`config.mk`:
```
export PLATFORM = ihp-sg13g2
export DESIGN_NAME = ara_perf_snapshot_regs_flat
export DESIGN_NICKNAME = d
export VERILOG_FILES = /design/src/rtl/ara_perf_snapshot_regs_if.sv /design/src/rtl/ara_perf_snapshot_regs.sv /design/src/flat_wrapper.sv
export SDC_FILE = /design/constraint.sdc
export NUM_CORES = 1
export LEC_CHECK = 0
export BUFFER_PORTS_ARGS = -buffer_cell sg13g2_buf_2
export CAP_MARGIN = 20
export CORE_MARGIN = 20
export CORE_UTILIZATION = 31
export CTS_CLUSTER_DIAMETER = 200
export CTS_CLUSTER_SIZE = 8
export DETAILED_ROUTE_END_ITERATION = 8
export PLACE_DENSITY_LB_ADDON = 0.3
export SYNTH_ARGS = -nofsm -noshare
export SYNTH_HDL_FRONTEND = slang
export SYNTH_SLANG_ARGS = --single-unit
```
`constraint.sdc`:
```
create_clock -name clk_i -period 2.2 [get_ports clk_i]
set_input_delay 0 -clock clk_i [delete_from_list [all_inputs] [get_ports clk_i]]
set_output_delay 0 -clock clk_i [all_outputs]
set_load 0.01 [all_outputs]
```
`src/rtl/ara_perf_snapshot_regs_if.sv`:
```
// APB bus bundle for the perf snapshot register file.
// Signal names match the register block's port names.
interface ara_perf_snapshot_regs_if #(
  parameter int unsigned AddrWidth = 32
);
  logic                 psel_i;
  logic                 penable_i;
  logic                 pwrite_i;
  logic [AddrWidth-1:0] paddr_i;
  logic [31:0]          pwdata_i;
  logic [31:0]          prdata_o;
  logic                 pready_o;
  logic                 pslverr_o;

  modport master (
    output psel_i, penable_i, pwrite_i, paddr_i, pwdata_i,
    input  prdata_o, pready_o, pslverr_o
  );

  modport slave (
    input  psel_i, penable_i, pwrite_i, paddr_i, pwdata_i,
    output prdata_o, pready_o, pslverr_o
  );
endinterface

```
`src/rtl/ara_perf_snapshot_regs.sv`:
```
// APB register file holding 64-bit perf counter snapshots, read as LO/HI halves with
// HI shadowing so a LO-then-HI pair is always consistent.
module ara_perf_snapshot_regs #(
  parameter int unsigned AddrWidth = 32,
  parameter int unsigned SeqWidth  = 16
) (
  input  logic                           clk_i,
  input  logic                           rst_i,
  input  logic                           snap_update_i,
  input  logic [63:0]                    runtime_i,
  input  logic [63:0]                    dcache_stall_i,
  input  logic [63:0]                    icache_stall_i,
  input  logic [63:0]                    sb_full_i,
  output logic                           hw_cnt_en_o,
  ara_perf_snapshot_regs_if.slave        apb
);

  typedef enum logic [1:0] {StIdle, StWait, StResp} state_e;

  state_e r_state, w_state_d;

  logic [63:0]         r_snap   [4];
  logic [31:0]         r_shadow [4];
  logic [SeqWidth-1:0] r_seq;
  logic                r_snap_valid;
  logic                r_overrun;
  logic                r_pending;
  logic                r_cnt_en;

  logic [31:0] r_prdata;
  logic        r_pslverr;

  // Transfer attributes latched on WAIT->RESP, consumed by the RESP commit.
  logic        r_cmt_write;
  logic [3:0]  r_cmt_idx;
  logic [1:0]  r_cmt_sel;
  logic        r_cmt_is_cnt;
  logic [1:0]  r_cmt_wdata;
  logic [31:0] r_hi_cap;

  logic [3:0]  w_idx;
  logic [1:0]  w_cnt_sel;
  logic        w_is_cnt;
  logic        w_err;
  logic [63:0] w_snap_sel;
  logic [31:0] w_status;
  logic [31:0] w_rdata;
  logic        w_commit;
  logic        w_wr_ctrl;
  logic        w_clear;
  logic        w_w1c;
  logic        w_rd_lo;
  logic        w_rd_hi;
  logic        w_unused;

  assign w_unused = ^{apb.paddr_i[AddrWidth-1:6], apb.paddr_i[1:0], apb.pwdata_i[31:2]};

  always_comb begin
    w_state_d = r_state;
    unique case (r_state)
      StIdle:  if (apb.psel_i && apb.penable_i) w_state_d = StWait;
      StWait:  w_state_d = StResp;
      StResp:  w_state_d = StIdle;
      default: w_state_d = StIdle;
    endcase
  end

  assign w_idx = apb.paddr_i[5:2];

  // Offsets 0x08..0x24 map pairwise onto the four counters.
  always_comb begin
    w_is_cnt  = 1'b1;
    w_cnt_sel = 2'd0;
    case (w_idx[3:1])
      3'd1:    w_cnt_sel = 2'd0;
      3'd2:    w_cnt_sel = 2'd1;
      3'd3:    w_cnt_sel = 2'd2;
      3'd4:    w_cnt_sel = 2'd3;
      default: w_is_cnt  = 1'b0;
    endcase
  end

  assign w_err      = (w_idx >= 4'd10) || (apb.pwrite_i && w_is_cnt);
  assign w_snap_sel = r_snap[w_cnt_sel];
  assign w_status   = {16'(r_seq), 14'b0, r_overrun, r_snap_valid};

  always_comb begin
    w_rdata = 32'b0;
    if (!apb.pwrite_i && !w_err) begin
      if (w_idx == 4'd0) begin
        w_rdata = {31'b0, r_cnt_en};
      end else if (w_idx == 4'd1) begin
        w_rdata = w_status;
      end else if (w_is_cnt) begin
        w_rdata = w_idx[0] ? r_shadow[w_cnt_sel] : w_snap_sel[31:0];
      end
    end
  end

  assign w_commit  = (r_state == StResp) && !r_pslverr;
  assign w_wr_ctrl = w_commit && r_cmt_write && (r_cmt_idx == 4'd0);
  assign w_clear   = w_wr_ctrl && r_cmt_wdata[1];
  assign w_w1c     = w_commit && r_cmt_write && (r_cmt_idx == 4'd1) && r_cmt_wdata[1];
  assign w_rd_lo   = w_commit && !r_cmt_write && r_cmt_is_cnt && !r_cmt_idx[0];
  assign w_rd_hi   = w_commit && !r_cmt_write && r_cmt_is_cnt && r_cmt_idx[0];

  always_ff @(posedge clk_i) begin
    if (rst_i) begin
      r_state      <= StIdle;
      r_prdata     <= 32'b0;
      r_pslverr    <= 1'b0;
      r_cmt_write  <= 1'b0;
      r_cmt_idx    <= 4'b0;
      r_cmt_sel    <= 2'b0;
      r_cmt_is_cnt <= 1'b0;
      r_cmt_wdata  <= 2'b0;
      r_hi_cap     <= 32'b0;
    end else begin
      r_state      <= w_state_d;
      // Response data lives only in RESP; zero in every other state.
      r_prdata     <= (r_state == StWait) ? w_rdata : 32'b0;
      r_pslverr    <= (r_state == StWait) && w_err;
      if (r_state == StWait) begin
        r_cmt_write  <= apb.pwrite_i;
        r_cmt_idx    <= w_idx;
        r_cmt_sel    <= w_cnt_sel;
        r_cmt_is_cnt <= w_is_cnt;
        r_cmt_wdata  <= apb.pwdata_i[1:0];
        r_hi_cap     <= w_snap_sel[63:32];
      end
    end
  end

  always_ff @(posedge clk_i) begin
    if (rst_i) begin
      for (int i = 0; i < 4; i++) begin
        r_snap[i]   <= 64'b0;
        r_shadow[i] <= 32'b0;
      end
      r_seq        <= '0;
      r_snap_valid <= 1'b0;
      r_overrun    <= 1'b0;
      r_pending    <= 1'b0;
      r_cnt_en     <= 1'b0;
    end else begin
      if (w_wr_ctrl) r_cnt_en <= r_cmt_wdata[0];
      if (w_clear) begin
        for (int i = 0; i < 4; i++) begin
          r_snap[i]   <= 64'b0;
          r_shadow[i] <= 32'b0;
        end
        r_seq        <= '0;
        r_snap_valid <= 1'b0;
        r_overrun    <= 1'b0;
        r_pending    <= 1'b0;
      end else begin
        if (snap_update_i) begin
          r_snap[0]    <= runtime_i;
          r_snap[1]    <= dcache_stall_i;
          r_snap[2]    <= icache_stall_i;
          r_snap[3]    <= sb_full_i;
          r_snap_valid <= 1'b1;
          r_seq        <= r_seq + SeqWidth'(1);
        end
        // r_hi_cap was sampled with the LO data, so an update landing now cannot tear the pair.
        if (w_rd_lo) r_shadow[r_cmt_sel] <= r_hi_cap;
        if (w_rd_lo) begin
          r_pending <= 1'b1;
        end else if (w_rd_hi) begin
          r_pending <= 1'b0;
        end
        if (snap_update_i && (r_pending || w_rd_lo)) begin
          r_overrun <= 1'b1;
        end else if (w_w1c) begin
          r_overrun <= 1'b0;
        end
      end
    end
  end

  assign hw_cnt_en_o   = r_cnt_en;
  assign apb.prdata_o  = r_prdata;
  assign apb.pslverr_o = r_pslverr;
  assign apb.pready_o  = (r_state == StResp);

endmodule

```
`src/flat_wrapper.sv`:
```
// flat-port wrapper written by rule: the top's interface ports become plain ports
module ara_perf_snapshot_regs_flat 
#(
  parameter int unsigned AddrWidth = 32,
  parameter int unsigned SeqWidth  = 16
)
  (clk_i, rst_i, snap_update_i, runtime_i, dcache_stall_i, icache_stall_i, sb_full_i, hw_cnt_en_o, apb_psel_i, apb_penable_i, apb_pwrite_i, apb_paddr_i, apb_pwdata_i, apb_prdata_o, apb_pready_o, apb_pslverr_o);
  ara_perf_snapshot_regs_if #(.AddrWidth(AddrWidth)) apb_i ();
  input  logic clk_i;
  input  logic rst_i;
  input  logic snap_update_i;
  input  logic [63:0] runtime_i;
  input  logic [63:0] dcache_stall_i;
  input  logic [63:0] icache_stall_i;
  input  logic [63:0] sb_full_i;
  output logic hw_cnt_en_o;
  input wire logic [$bits(apb_i.psel_i)-1:0] apb_psel_i;
  input wire logic [$bits(apb_i.penable_i)-1:0] apb_penable_i;
  input wire logic [$bits(apb_i.pwrite_i)-1:0] apb_pwrite_i;
  input wire logic [$bits(apb_i.paddr_i)-1:0] apb_paddr_i;
  input wire logic [$bits(apb_i.pwdata_i)-1:0] apb_pwdata_i;
  output wire logic [$bits(apb_i.prdata_o)-1:0] apb_prdata_o;
  output wire logic [$bits(apb_i.pready_o)-1:0] apb_pready_o;
  output wire logic [$bits(apb_i.pslverr_o)-1:0] apb_pslverr_o;
  assign apb_i.psel_i = apb_psel_i;
  assign apb_i.penable_i = apb_penable_i;
  assign apb_i.pwrite_i = apb_pwrite_i;
  assign apb_i.paddr_i = apb_paddr_i;
  assign apb_i.pwdata_i = apb_pwdata_i;
  assign apb_prdata_o = apb_i.prdata_o;
  assign apb_pready_o = apb_i.pready_o;
  assign apb_pslverr_o = apb_i.pslverr_o;
  ara_perf_snapshot_regs #(.AddrWidth(AddrWidth), .SeqWidth(SeqWidth)) u_core (.clk_i(clk_i), .rst_i(rst_i), .snap_update_i(snap_update_i), .runtime_i(runtime_i), .dcache_stall_i(dcache_stall_i), .icache_stall_i(icache_stall_i), .sb_full_i(sb_full_i), .hw_cnt_en_o(hw_cnt_en_o), .apb(apb_i));
endmodule
```
`ihp-sg13g2_excerpts/config.mk`:
```
# From ihp-sg13g2/config.mk (excerpt)
# A value set with ?= is a default, which the design's own settings replace.
export DONT_USE_CELLS += \
sg13g2_lgcp_1 \
sg13g2_sighold \
sg13g2_slgcp_1 \
sg13g2_dfrbp_2
export IO_PLACER_V ?= Metal2
export IO_PLACER_H ?= Metal3
export CORE_MARGIN ?= 17.5
export PLACE_DENSITY ?= 0.65
export MIN_ROUTING_LAYER    ?= Metal2
export MAX_ROUTING_LAYER    ?= Metal5
```
`ihp-sg13g2_excerpts/tech.lef`:
```
# From ihp-sg13g2/lef/sg13g2_tech.lef (excerpt)
LAYER Metal1
  TYPE ROUTING ;
  DIRECTION HORIZONTAL ;
  PITCH 0.42 ;
  WIDTH 0.16 ;
END Metal1
LAYER Metal2
  TYPE ROUTING ;
  DIRECTION VERTICAL ;
  PITCH 0.48 ;
  WIDTH 0.20 ;
END Metal2
LAYER Metal3
  TYPE ROUTING ;
  DIRECTION HORIZONTAL ;
  PITCH 0.42 ;
  WIDTH 0.20 ;
END Metal3
LAYER Metal4
  TYPE ROUTING ;
  DIRECTION VERTICAL ;
  PITCH 0.48 ;
  WIDTH 0.20 ;
END Metal4
LAYER Metal5
  TYPE ROUTING ;
  DIRECTION HORIZONTAL ;
  PITCH 0.42 ;
  WIDTH 0.20 ;
END Metal5
# From ihp-sg13g2/lef/sg13g2_stdcell.lef (excerpt)
SITE CoreSite
  CLASS CORE ;
  SIZE 0.48 BY 3.78 ;
END CoreSite
```
`ihp-sg13g2_excerpts/setRC.tcl`:
```
# From ihp-sg13g2/setRC.tcl (excerpt)
# kohm/um and pF/um, for estimates until the routed wires are extracted.
set_layer_rc -layer Metal2 -resistance 2.53519E-03 -capacitance 1.69121E-04
set_layer_rc -layer Metal3 -resistance 1.54329E-03 -capacitance 1.82832E-04
set_layer_rc -layer Metal4 -resistance 6.31424E-04 -capacitance 1.66454E-04
set_layer_rc -layer Metal5 -resistance 6.84051E-04 -capacitance 8.57431E-05
set_wire_rc -signal -resistance 2.07259E-03 -capacitance 1.73072E-04
set_wire_rc -clock -resistance 2.48603E-03 -capacitance 1.44812E-04
```
`ihp-sg13g2_excerpts/cells.lib`:
```
/* Parts of the Liberty data used for synthesis and timing (excerpt, values as in the source). It
   holds, for a selection of cell families, the type with the most instances after synthesis. Some
   cells of the worst setup path after synthesis are included. Delay tables are given for some arcs
   of that path. Everything else is left out. */
/* ihp-sg13g2/lib/sg13g2_stdcell_typ_1p20V_25C.lib */
library (sg13g2_stdcell_typ_1p20V_25C) {
  delay_model : table_lookup;
  capacitive_load_unit (1,pf);
  leakage_power_unit : "1pW";
  time_unit : "1ns";
  voltage_unit : "1V";
  nom_temperature : 25;
  nom_voltage : 1.2;
  operating_conditions (sg13g2_stdcell_typ_1p20V_25C) {
    process : 1;
    temperature : 25;
    voltage : 1.2;
  }
  lu_table_template (TIMING_DELAY_7x7ds1) {
    variable_1 : input_net_transition;
    variable_2 : total_output_net_capacitance;
  }
  cell (sg13g2_a21oi_1) {
    area : 9.072;
    cell_leakage_power : 114.477;
    pin (Y) {
      direction : "output";
      function : "!((A1*A2)+B1)";
      max_capacitance : 0.3;
    }
    pin (A1) {
      direction : "input";
      capacitance : 0.00301392;
    }
    pin (A2) {
      direction : "input";
      capacitance : 0.00304949;
    }
    pin (B1) {
      direction : "input";
      capacitance : 0.00287829;
    }
  }
  cell (sg13g2_buf_1) {
    area : 7.2576;
    pin (X) {
      direction : "output";
      function : "A";
      max_capacitance : 0.3;
      timing () {
        related_pin : "A";
        timing_sense : positive_unate;
        timing_type : combinational;
        cell_fall (TIMING_DELAY_7x7ds1) {
          index_1 ("0.0186, 0.0966, 0.174, 0.3294, 0.6408, 1.263, 2.5074");
          index_2 ("0.001, 0.0234, 0.039, 0.0648, 0.108, 0.18, 0.3");
          values ( \
            "0.0526983, 0.107891, 0.142774, 0.200168, 0.296146, 0.455843, 0.722237", \
            "0.0854813, 0.142136, 0.177085, 0.234525, 0.330515, 0.491617, 0.756459", \
            "0.105421, 0.163464, 0.198522, 0.256115, 0.352066, 0.511884, 0.778005", \
            "0.132725, 0.194589, 0.229552, 0.287209, 0.383192, 0.54323, 0.809102", \
            "0.16867, 0.237272, 0.27227, 0.32979, 0.425438, 0.585066, 0.851331", \
            "0.212305, 0.292907, 0.329177, 0.387075, 0.482603, 0.641712, 0.908017", \
            "0.262584, 0.362418, 0.402889, 0.463657, 0.559591, 0.719389, 0.985341" \
          );
        }
      }
    }
    pin (A) {
      direction : "input";
      capacitance : 0.00226339;
    }
  }
  cell (sg13g2_dfrbpq_1) {
    area : 48.9888;
    cell_leakage_power : 510.516;
    pin (Q) {
      direction : "output";
      function : "IQ";
      max_capacitance : 0.3;
    }
    pin (CLK) {
      direction : "input";
      capacitance : 0.00276968;
    }
    pin (D) {
      direction : "input";
      capacitance : 0.00141962;
    }
    pin (RESET_B) {
      direction : "input";
      capacitance : 0.00508666;
    }
    ff (IQ,IQN) {
      clear : "RESET_B'";
      clocked_on : "CLK";
      next_state : "D";
    }
  }
  cell (sg13g2_nand2_1) {
    area : 7.2576;
    cell_leakage_power : 81.2456;
    pin (Y) {
      direction : "output";
      function : "!(A*B)";
      max_capacitance : 0.3;
    }
    pin (A) {
      direction : "input";
      capacitance : 0.00288593;
    }
    pin (B) {
      direction : "input";
      capacitance : 0.00297812;
    }
  }
  cell (sg13g2_nor2b_1) {
    area : 9.072;
    cell_leakage_power : 130.258;
    pin (Y) {
      direction : "output";
      function : "!(A+!B_N)";
      max_capacitance : 0.3;
    }
    pin (A) {
      direction : "input";
      capacitance : 0.00292348;
    }
    pin (B_N) {
      direction : "input";
      capacitance : 0.00226593;
    }
  }
  cell (sg13g2_nor4_2) {
    area : 21.7728;
    pin (Y) {
      direction : "output";
      function : "!(A+B+C+D)";
      max_capacitance : 0.6;
      timing () {
        related_pin : "D";
        timing_sense : negative_unate;
        timing_type : combinational;
        cell_rise (TIMING_DELAY_7x7ds1) {
          index_1 ("0.0186, 0.0966, 0.174, 0.3294, 0.6408, 1.263, 2.5074");
          index_2 ("0.001, 0.0468, 0.078, 0.1296, 0.216, 0.36, 0.6");
          values ( \
            "0.0622659, 0.339914, 0.524625, 0.829638, 1.33947, 2.18925, 3.60652", \
            "0.0865372, 0.365531, 0.550956, 0.856861, 1.36738, 2.21835, 3.6346", \
            "0.10441, 0.392836, 0.578081, 0.88404, 1.39485, 2.24543, 3.66182", \
            "0.129409, 0.45039, 0.636735, 0.941819, 1.453, 2.30386, 3.72115", \
            "0.166101, 0.55329, 0.753328, 1.06395, 1.57442, 2.42375, 3.84058", \
            "0.220015, 0.705173, 0.942359, 1.28658, 1.81679, 2.66525, 4.07752", \
            "0.301002, 0.919793, 1.21571, 1.63282, 2.23821, 3.14494, 4.57077" \
          );
        }
      }
    }
    pin (A) {
      direction : "input";
      capacitance : 0.00575888;
    }
    pin (B) {
      direction : "input";
      capacitance : 0.00571716;
    }
    pin (C) {
      direction : "input";
      capacitance : 0.00567206;
    }
    pin (D) {
      direction : "input";
      capacitance : 0.00553397;
    }
  }
  cell (sg13g2_o21ai_1) {
    area : 9.072;
    cell_leakage_power : 126.64;
    pin (Y) {
      direction : "output";
      function : "!((A1+A2)*B1)";
      max_capacitance : 0.3;
    }
    pin (A1) {
      direction : "input";
      capacitance : 0.00337155;
    }
    pin (A2) {
      direction : "input";
      capacitance : 0.0033406;
    }
    pin (B1) {
      direction : "input";
      capacitance : 0.00320963;
    }
  }
  cell (sg13g2_or4_1) {
    area : 14.5152;
    pin (X) {
      direction : "output";
      function : "(A+B+C+D)";
      max_capacitance : 0.3;
      timing () {
        related_pin : "C";
        timing_sense : positive_unate;
        timing_type : combinational;
        cell_fall (TIMING_DELAY_7x7ds1) {
          index_1 ("0.0186, 0.0966, 0.174, 0.3294, 0.6408, 1.263, 2.5074");
          index_2 ("0.001, 0.0234, 0.039, 0.0648, 0.108, 0.18, 0.3");
          values ( \
            "0.166238, 0.252877, 0.294672, 0.356589, 0.454799, 0.615515, 0.882243", \
            "0.191865, 0.279143, 0.320768, 0.382448, 0.481033, 0.642073, 0.908289", \
            "0.213231, 0.301363, 0.343039, 0.405562, 0.50387, 0.664672, 0.931329", \
            "0.247228, 0.338341, 0.380683, 0.443769, 0.542969, 0.704174, 0.971078", \
            "0.297217, 0.393971, 0.437515, 0.501449, 0.600507, 0.762731, 1.03029", \
            "0.365647, 0.474943, 0.520786, 0.586176, 0.686071, 0.84759, 1.11574", \
            "0.463388, 0.592386, 0.643482, 0.712625, 0.816076, 0.978397, 1.24595" \
          );
        }
      }
    }
    pin (A) {
      direction : "input";
      capacitance : 0.00258785;
    }
    pin (B) {
      direction : "input";
      capacitance : 0.00249715;
    }
    pin (C) {
      direction : "input";
      capacitance : 0.00246439;
    }
    pin (D) {
      direction : "input";
      capacitance : 0.00238229;
    }
  }
}
```
# The excerpt's cells in the synthesized netlist
# synth_cell_usage
cell	count	area_um2
dfrbpq_1	481	23563.6
a21oi_1	287	2603.7
nor2b_1	276	2503.9
nand2_1	168	1219.3
o21ai_1	148	1342.7
buf_1	101	733.0
nor4_2	4	87.1
or4_1	1	14.5
types not in the excerpt (28)	859	11936.3
total	2325	44004.0

# Cell delays on the worst setup path before layout
# Ideal clock, no wire load.
# synth_launch
path_kind	register to register
launch_clk_at_ns	0.0000
# synth_path_arcs
cell	pins	edge_in_out	input_transition_ns	load_pF	arc_delay_ns	out_arrival_ns
dfrbpq_1	CLK to Q	rise to fall	0.0000	0.0168	0.1839	0.1839
buf_16	A to X	fall to fall	0.0597	0.0132	0.0848	0.2687
nand2b_2	A_N to Y	fall to fall	0.0200	0.0084	0.1017	0.3704
buf_8	A to X	fall to fall	0.0462	0.0196	0.0828	0.4532
or4_1	C to X	fall to fall	0.0239	0.0022	0.1728	0.6260
buf_1	A to X	fall to fall	0.0397	0.0137	0.0932	0.7192
nor4_2	D to Y	fall to rise	0.0520	0.0039	0.0900	0.8092
buf_4	A to X	rise to rise	0.0981	0.0501	0.1539	0.9631
buf_4	A to X	rise to rise	0.0677	0.0347	0.1249	1.0880
o21ai_1	A1 to Y	rise to fall	0.0526	0.0014	0.0600	1.1479
# synth_capture
t_arrival_ns	1.1479
required_ns	2.0776
slack_ns	0.9297

==> results by stage <==
Detailed routing:
- The detail-routed via count per cell is roughly 5.2.
- The pre-antenna-repair detailed-routing pass consisted of 4 iterations.
- Wire segments on Metal3 add up to ~48 mm in the final route.
- The total length of routed Metal4 wires is between 1.5 and 2 mm.
- Dividing the detail-routed wire length by the instance count gives approximately 27 um.
- After detailed routing, the wire length on Metal2 is between 40 and 50 mm.
- The routed wire length is 97.4 mm.
- The post-route DRC violation count is 0.
- The detail route stage leaves a number of antenna-violating nets equal to 0.
- The via count of the routed design is 18.5k.
- The iteration-0 DRC count of the detailed router is between 600 and 700.

STA:
- Setup repair after global routing left no endpoint under its margin.
- The total negative setup slack is 0 ps.
- The number of endpoints with negative hold slack in the final report is 0.
- Across all setup checks in the final design, the least slack found is around 520 ps.
- The number of slew-limit violations in the final report came to 0.
- The maximum clock skew at final layout is ~11 ps.
- Derived from the worst setup path, the maximum achievable clock frequency is approximately 0.6 GHz.
- Subtracting the final worst setup slack from the clock period gives 1680 ps.
- Final hold analysis gives a worst-case slack of between 80 and 90 ps.
- Measured against its own limit, the worst slew margin works out to between 70% and 80%.
- The max-fanout violation count is 1.
- The worst-margin pin slew is 511 ps.
- Setup violations remaining at the end of the flow were counted as 0.
- After layout, the worst path uses about 76% of the clock period.

Critical path:
- The worst setup path is captured at a flop.
- The data arrival time of the critical path is around 1900 ps.
- The startpoint type of the worst setup path is a flop.
- The maximum fanout along the worst path is 8.
- At the worst endpoint, the required time is about 2400 ps.
- In this run the critical register-to-register path is captured at u_core.r_snap[1][1].
- The startpoint identified for the worst register-to-register timing path is u_core.r_state[0].
- The depth of the worst register-to-register path is 8.
- The setup slack on the worst flop-to-flop path is between 500 and 600 ps.
- By startpoint and endpoint, the worst setup path is classified as reg -> reg.

Placement:
- The count of buffers added on input and output ports is approximately 300.
- Routability-driven placement finished with a final weighted congestion of roughly 0.52.
- Once detailed placement completed, the half-perimeter wirelength came to roughly 76 mm.
- The post-placement worst setup slack is between 400 and 500 ps.

Layout:
- From synthesis to final layout, the design area changed by 30.6%.
- The core utilization of the finished layout is between 40% and 50%.
- The filler cell count is around 8.5k.
- The top cell types in the final layout, fill and taps aside, are dfrbpq_1 (481), tiehi (481), buf_2 (322), a21oi_1 (287), buf_1 (281).
- The fraction of final layout cells sized beyond drive strength 1 is about 18%.
- The repair_antennas step left the layout with diodes totalling 0.
- The net count of the finished layout is roughly 3.9k.

Clocking:
- The clock net in this run drives a total of approximately 480 sinks.
- For this design, the CTS-stage hold fixing added between 200 and 300 buffers.
- The longest clock path from root to sink contains 3 buffers.
- At the later pin of the worst-skew pair, clock insertion delay measures 340 ps.
- The clock buffer count from CTS is approximately 80.
- The clock tree synthesis step divided the H-tree into 4 levels.
- The root cell of the clock tree is buf_16.
- The number of instances resized during post-cts repair is 0.
- Once the clock tree was built, the setup fixing pass inserted 0 buffers.
- TritonCTS built the clock tree.
- After clock tree synthesis, the clock-pin slew on the worst setup and hold paths is about 30 ps.

Global route:
- Entering global routing, the biggest net connects 17 pins.
- The sum of overflow across all layers after global routing is 0.
- The number of global-route vias before repair is around 20k.
- The initial antenna violation count is 0.
- The global-route total usage across every layer is under 10%.
- The first global-routing pass estimated between 100 and 150 mm of wire.

Floorplanning:
- The die is between 400 and 500 um tall.
- Pin placement for this block handled ~360 I/O pins.
- For this configuration, the core starts out at a cell density of 31.6%.
- The floorplan step set the die width to 417 um.
- The site row count is 98.
- The floorplan step defined a die boundary enclosing ~170000 um^2.
- The area of the core is about 140000 um^2.
- Across the placement rows, the number of tap cells is 0.

Pwr:
- For this design the ratio of total power to cell area is between 300 and 400 nW/um^2.
- Power comes to 22.1 mW.
- The peak supply drop is around 9.3 mV.
- The static leakage is 5490 nW.

Job:
- Across the run, the number of max-cap violations was 0.

Synth:
- For this run, the number of Yosys warnings is 1.
- The share of the yosys chip area belonging to registers is between 50% and 60%.
- Synthesis produced about 2.3k cells.
- The mean post-synth cell area is about 19 um^2.
- Summing every instance area after synthesis gives roughly 44000 um^2.
- The synthesized design contains approximately 480 register bits.
- Synthesis instantiated 36 different standard cells from the library.

Worst hold path:
- In this run the most critical hold path is launched from apb_paddr_i[5].
- The worst min-delay path category is in -> reg.
- The path with the worst hold slack has its endpoint at u_core.r_cmt_is_cnt.
- The cell depth of the worst hold path is 4.

Status:
- The flow ran to the end, but the final reports show violations.
- The final reports fail on fanout limit.
[cell type report]
cell class	count	area [um^2]	share of cell area, %
Sequential cell	481	23600	41.0
Multi-Input combinational cell	1542	16700	29.0
Timing Repair Buffer	884	9570	16.7
Clock buffer	82	3720	6.47
Tie cell	481	3490	6.07
Inverter	83	454	0.789
Clock inverter	1	5.44	0.00947
[cells in the mapped netlist (all sizes together)]
cell    instances  area (um^2)
a21o           34          432
a21oi         287         2600
a221oi         35          508
a22oi          64          694
and2            4         36.3
and3            1         12.7
and4            3         43.5
buf           218         3320
dfrbpq        481        23600
inv            83          454
mux2           37          671
mux4           62         2360
nand2         169         1230
nand2b          8         78.0
nand3          70          635
nand3b          2         25.4
nand4           5         54.4
nor2          291         2840
nor2b         276         2500
nor3           20          189
nor4            4         87.1
o21ai         148         1340
or2             2         18.1
or4             1         14.5
tiehi           1         7.26
xnor2           6         87.1
xor2           13          189
[flip-flops by register name (all words and copies together) (netlist names)]
| name | count |
|---|---|
| u_core.r_snap | 256 |
| u_core.r_shadow | 128 |
| u_core.apb.prdata_o | 32 |
| u_core.r_hi_cap | 32 |
| u_core.r_seq | 16 |
| u_core.r_cmt_idx | 4 |
| u_core.r_cmt_sel | 2 |
| u_core.r_cmt_wdata | 2 |
| u_core.r_state | 2 |
| u_core.apb.pslverr_o | 1 |
| u_core.hw_cnt_en_o | 1 |
| u_core.r_cmt_is_cnt | 1 |
| u_core.r_cmt_write | 1 |
| u_core.r_overrun | 1 |
| u_core.r_pending | 1 |
| u_core.r_snap_valid | 1 |
[through the flow]
step	area, um^2	instances
final	57500	3554
after global routing	57500	3554
after CTS	57500	3554
after detailed placement	49400	3204
after global placement	49400	3204
after floorplan	47500	2805
[critical path, cell delays in order, from the launching register on]
cell and delay (ps):
dfrbpq_1 200, nand2b_2 170, nor4_2 220, nand3b_1 190, nand2_2 100, buf_1 200, buf_4 180, buf_1 220
nor2_1 80
[logic make-up (layout without fill, tap and decap cells)]
| family | count (synthesis) | after routing | share of synthesized area, % |
|---|---|---|---|
| xor+xnor | 19 | 19 | 0.627 |
| compound gates | 568 | 568 | 12.7 |
| simple gates | 856 | 856 | 17.7 |
| mux | 99 | 99 | 6.89 |
| other cells | 1 | 481 | 0.0165 |
| flops | 481 | 481 | 53.5 |
| buf+inv | 301 | 1050 | 8.58 |
[power breakdown]
group / total, mW / internal (mW) / switching [mW]
clock network: 8.16 / 5.41 / 2.75
logic: 1.66 / 0.894 / 0.765
registers: 12.3 / 12.2 / 0.0973
[worst max-delay path by stage]
stage                 startpoint                endpoint  slack (ps)  cells after the start
6_report       u_core.r_state[0]     u_core.r_snap[1][1]         520                      8
5_1_grt        u_core.r_state[0]        u_core.r_seq[15]         340                      8
4_1_cts        u_core.r_state[0]        u_core.r_seq[15]         480                      8
3_5_place_dp      apb_paddr_i[4]     u_core.r_hi_cap[13]         450                      8
3_3_place_gp      apb_paddr_i[4]     u_core.r_hi_cap[12]         470                      8
2_1_floorplan  u_core.r_state[0]  u_core.r_shadow[0][21]         930                      9
[routing by layer]
metal   vias to the layer above  global-route usage (%)  share of wire, %
Metal5                        -                       0                 0
Metal4                        0                   0.128               1.7
Metal3                      170                    13.3                49
Metal2                     7969                    15.8                49
Metal1                    10300                       -                 -
Note: power is estimated with default switching activity, not from simulation.
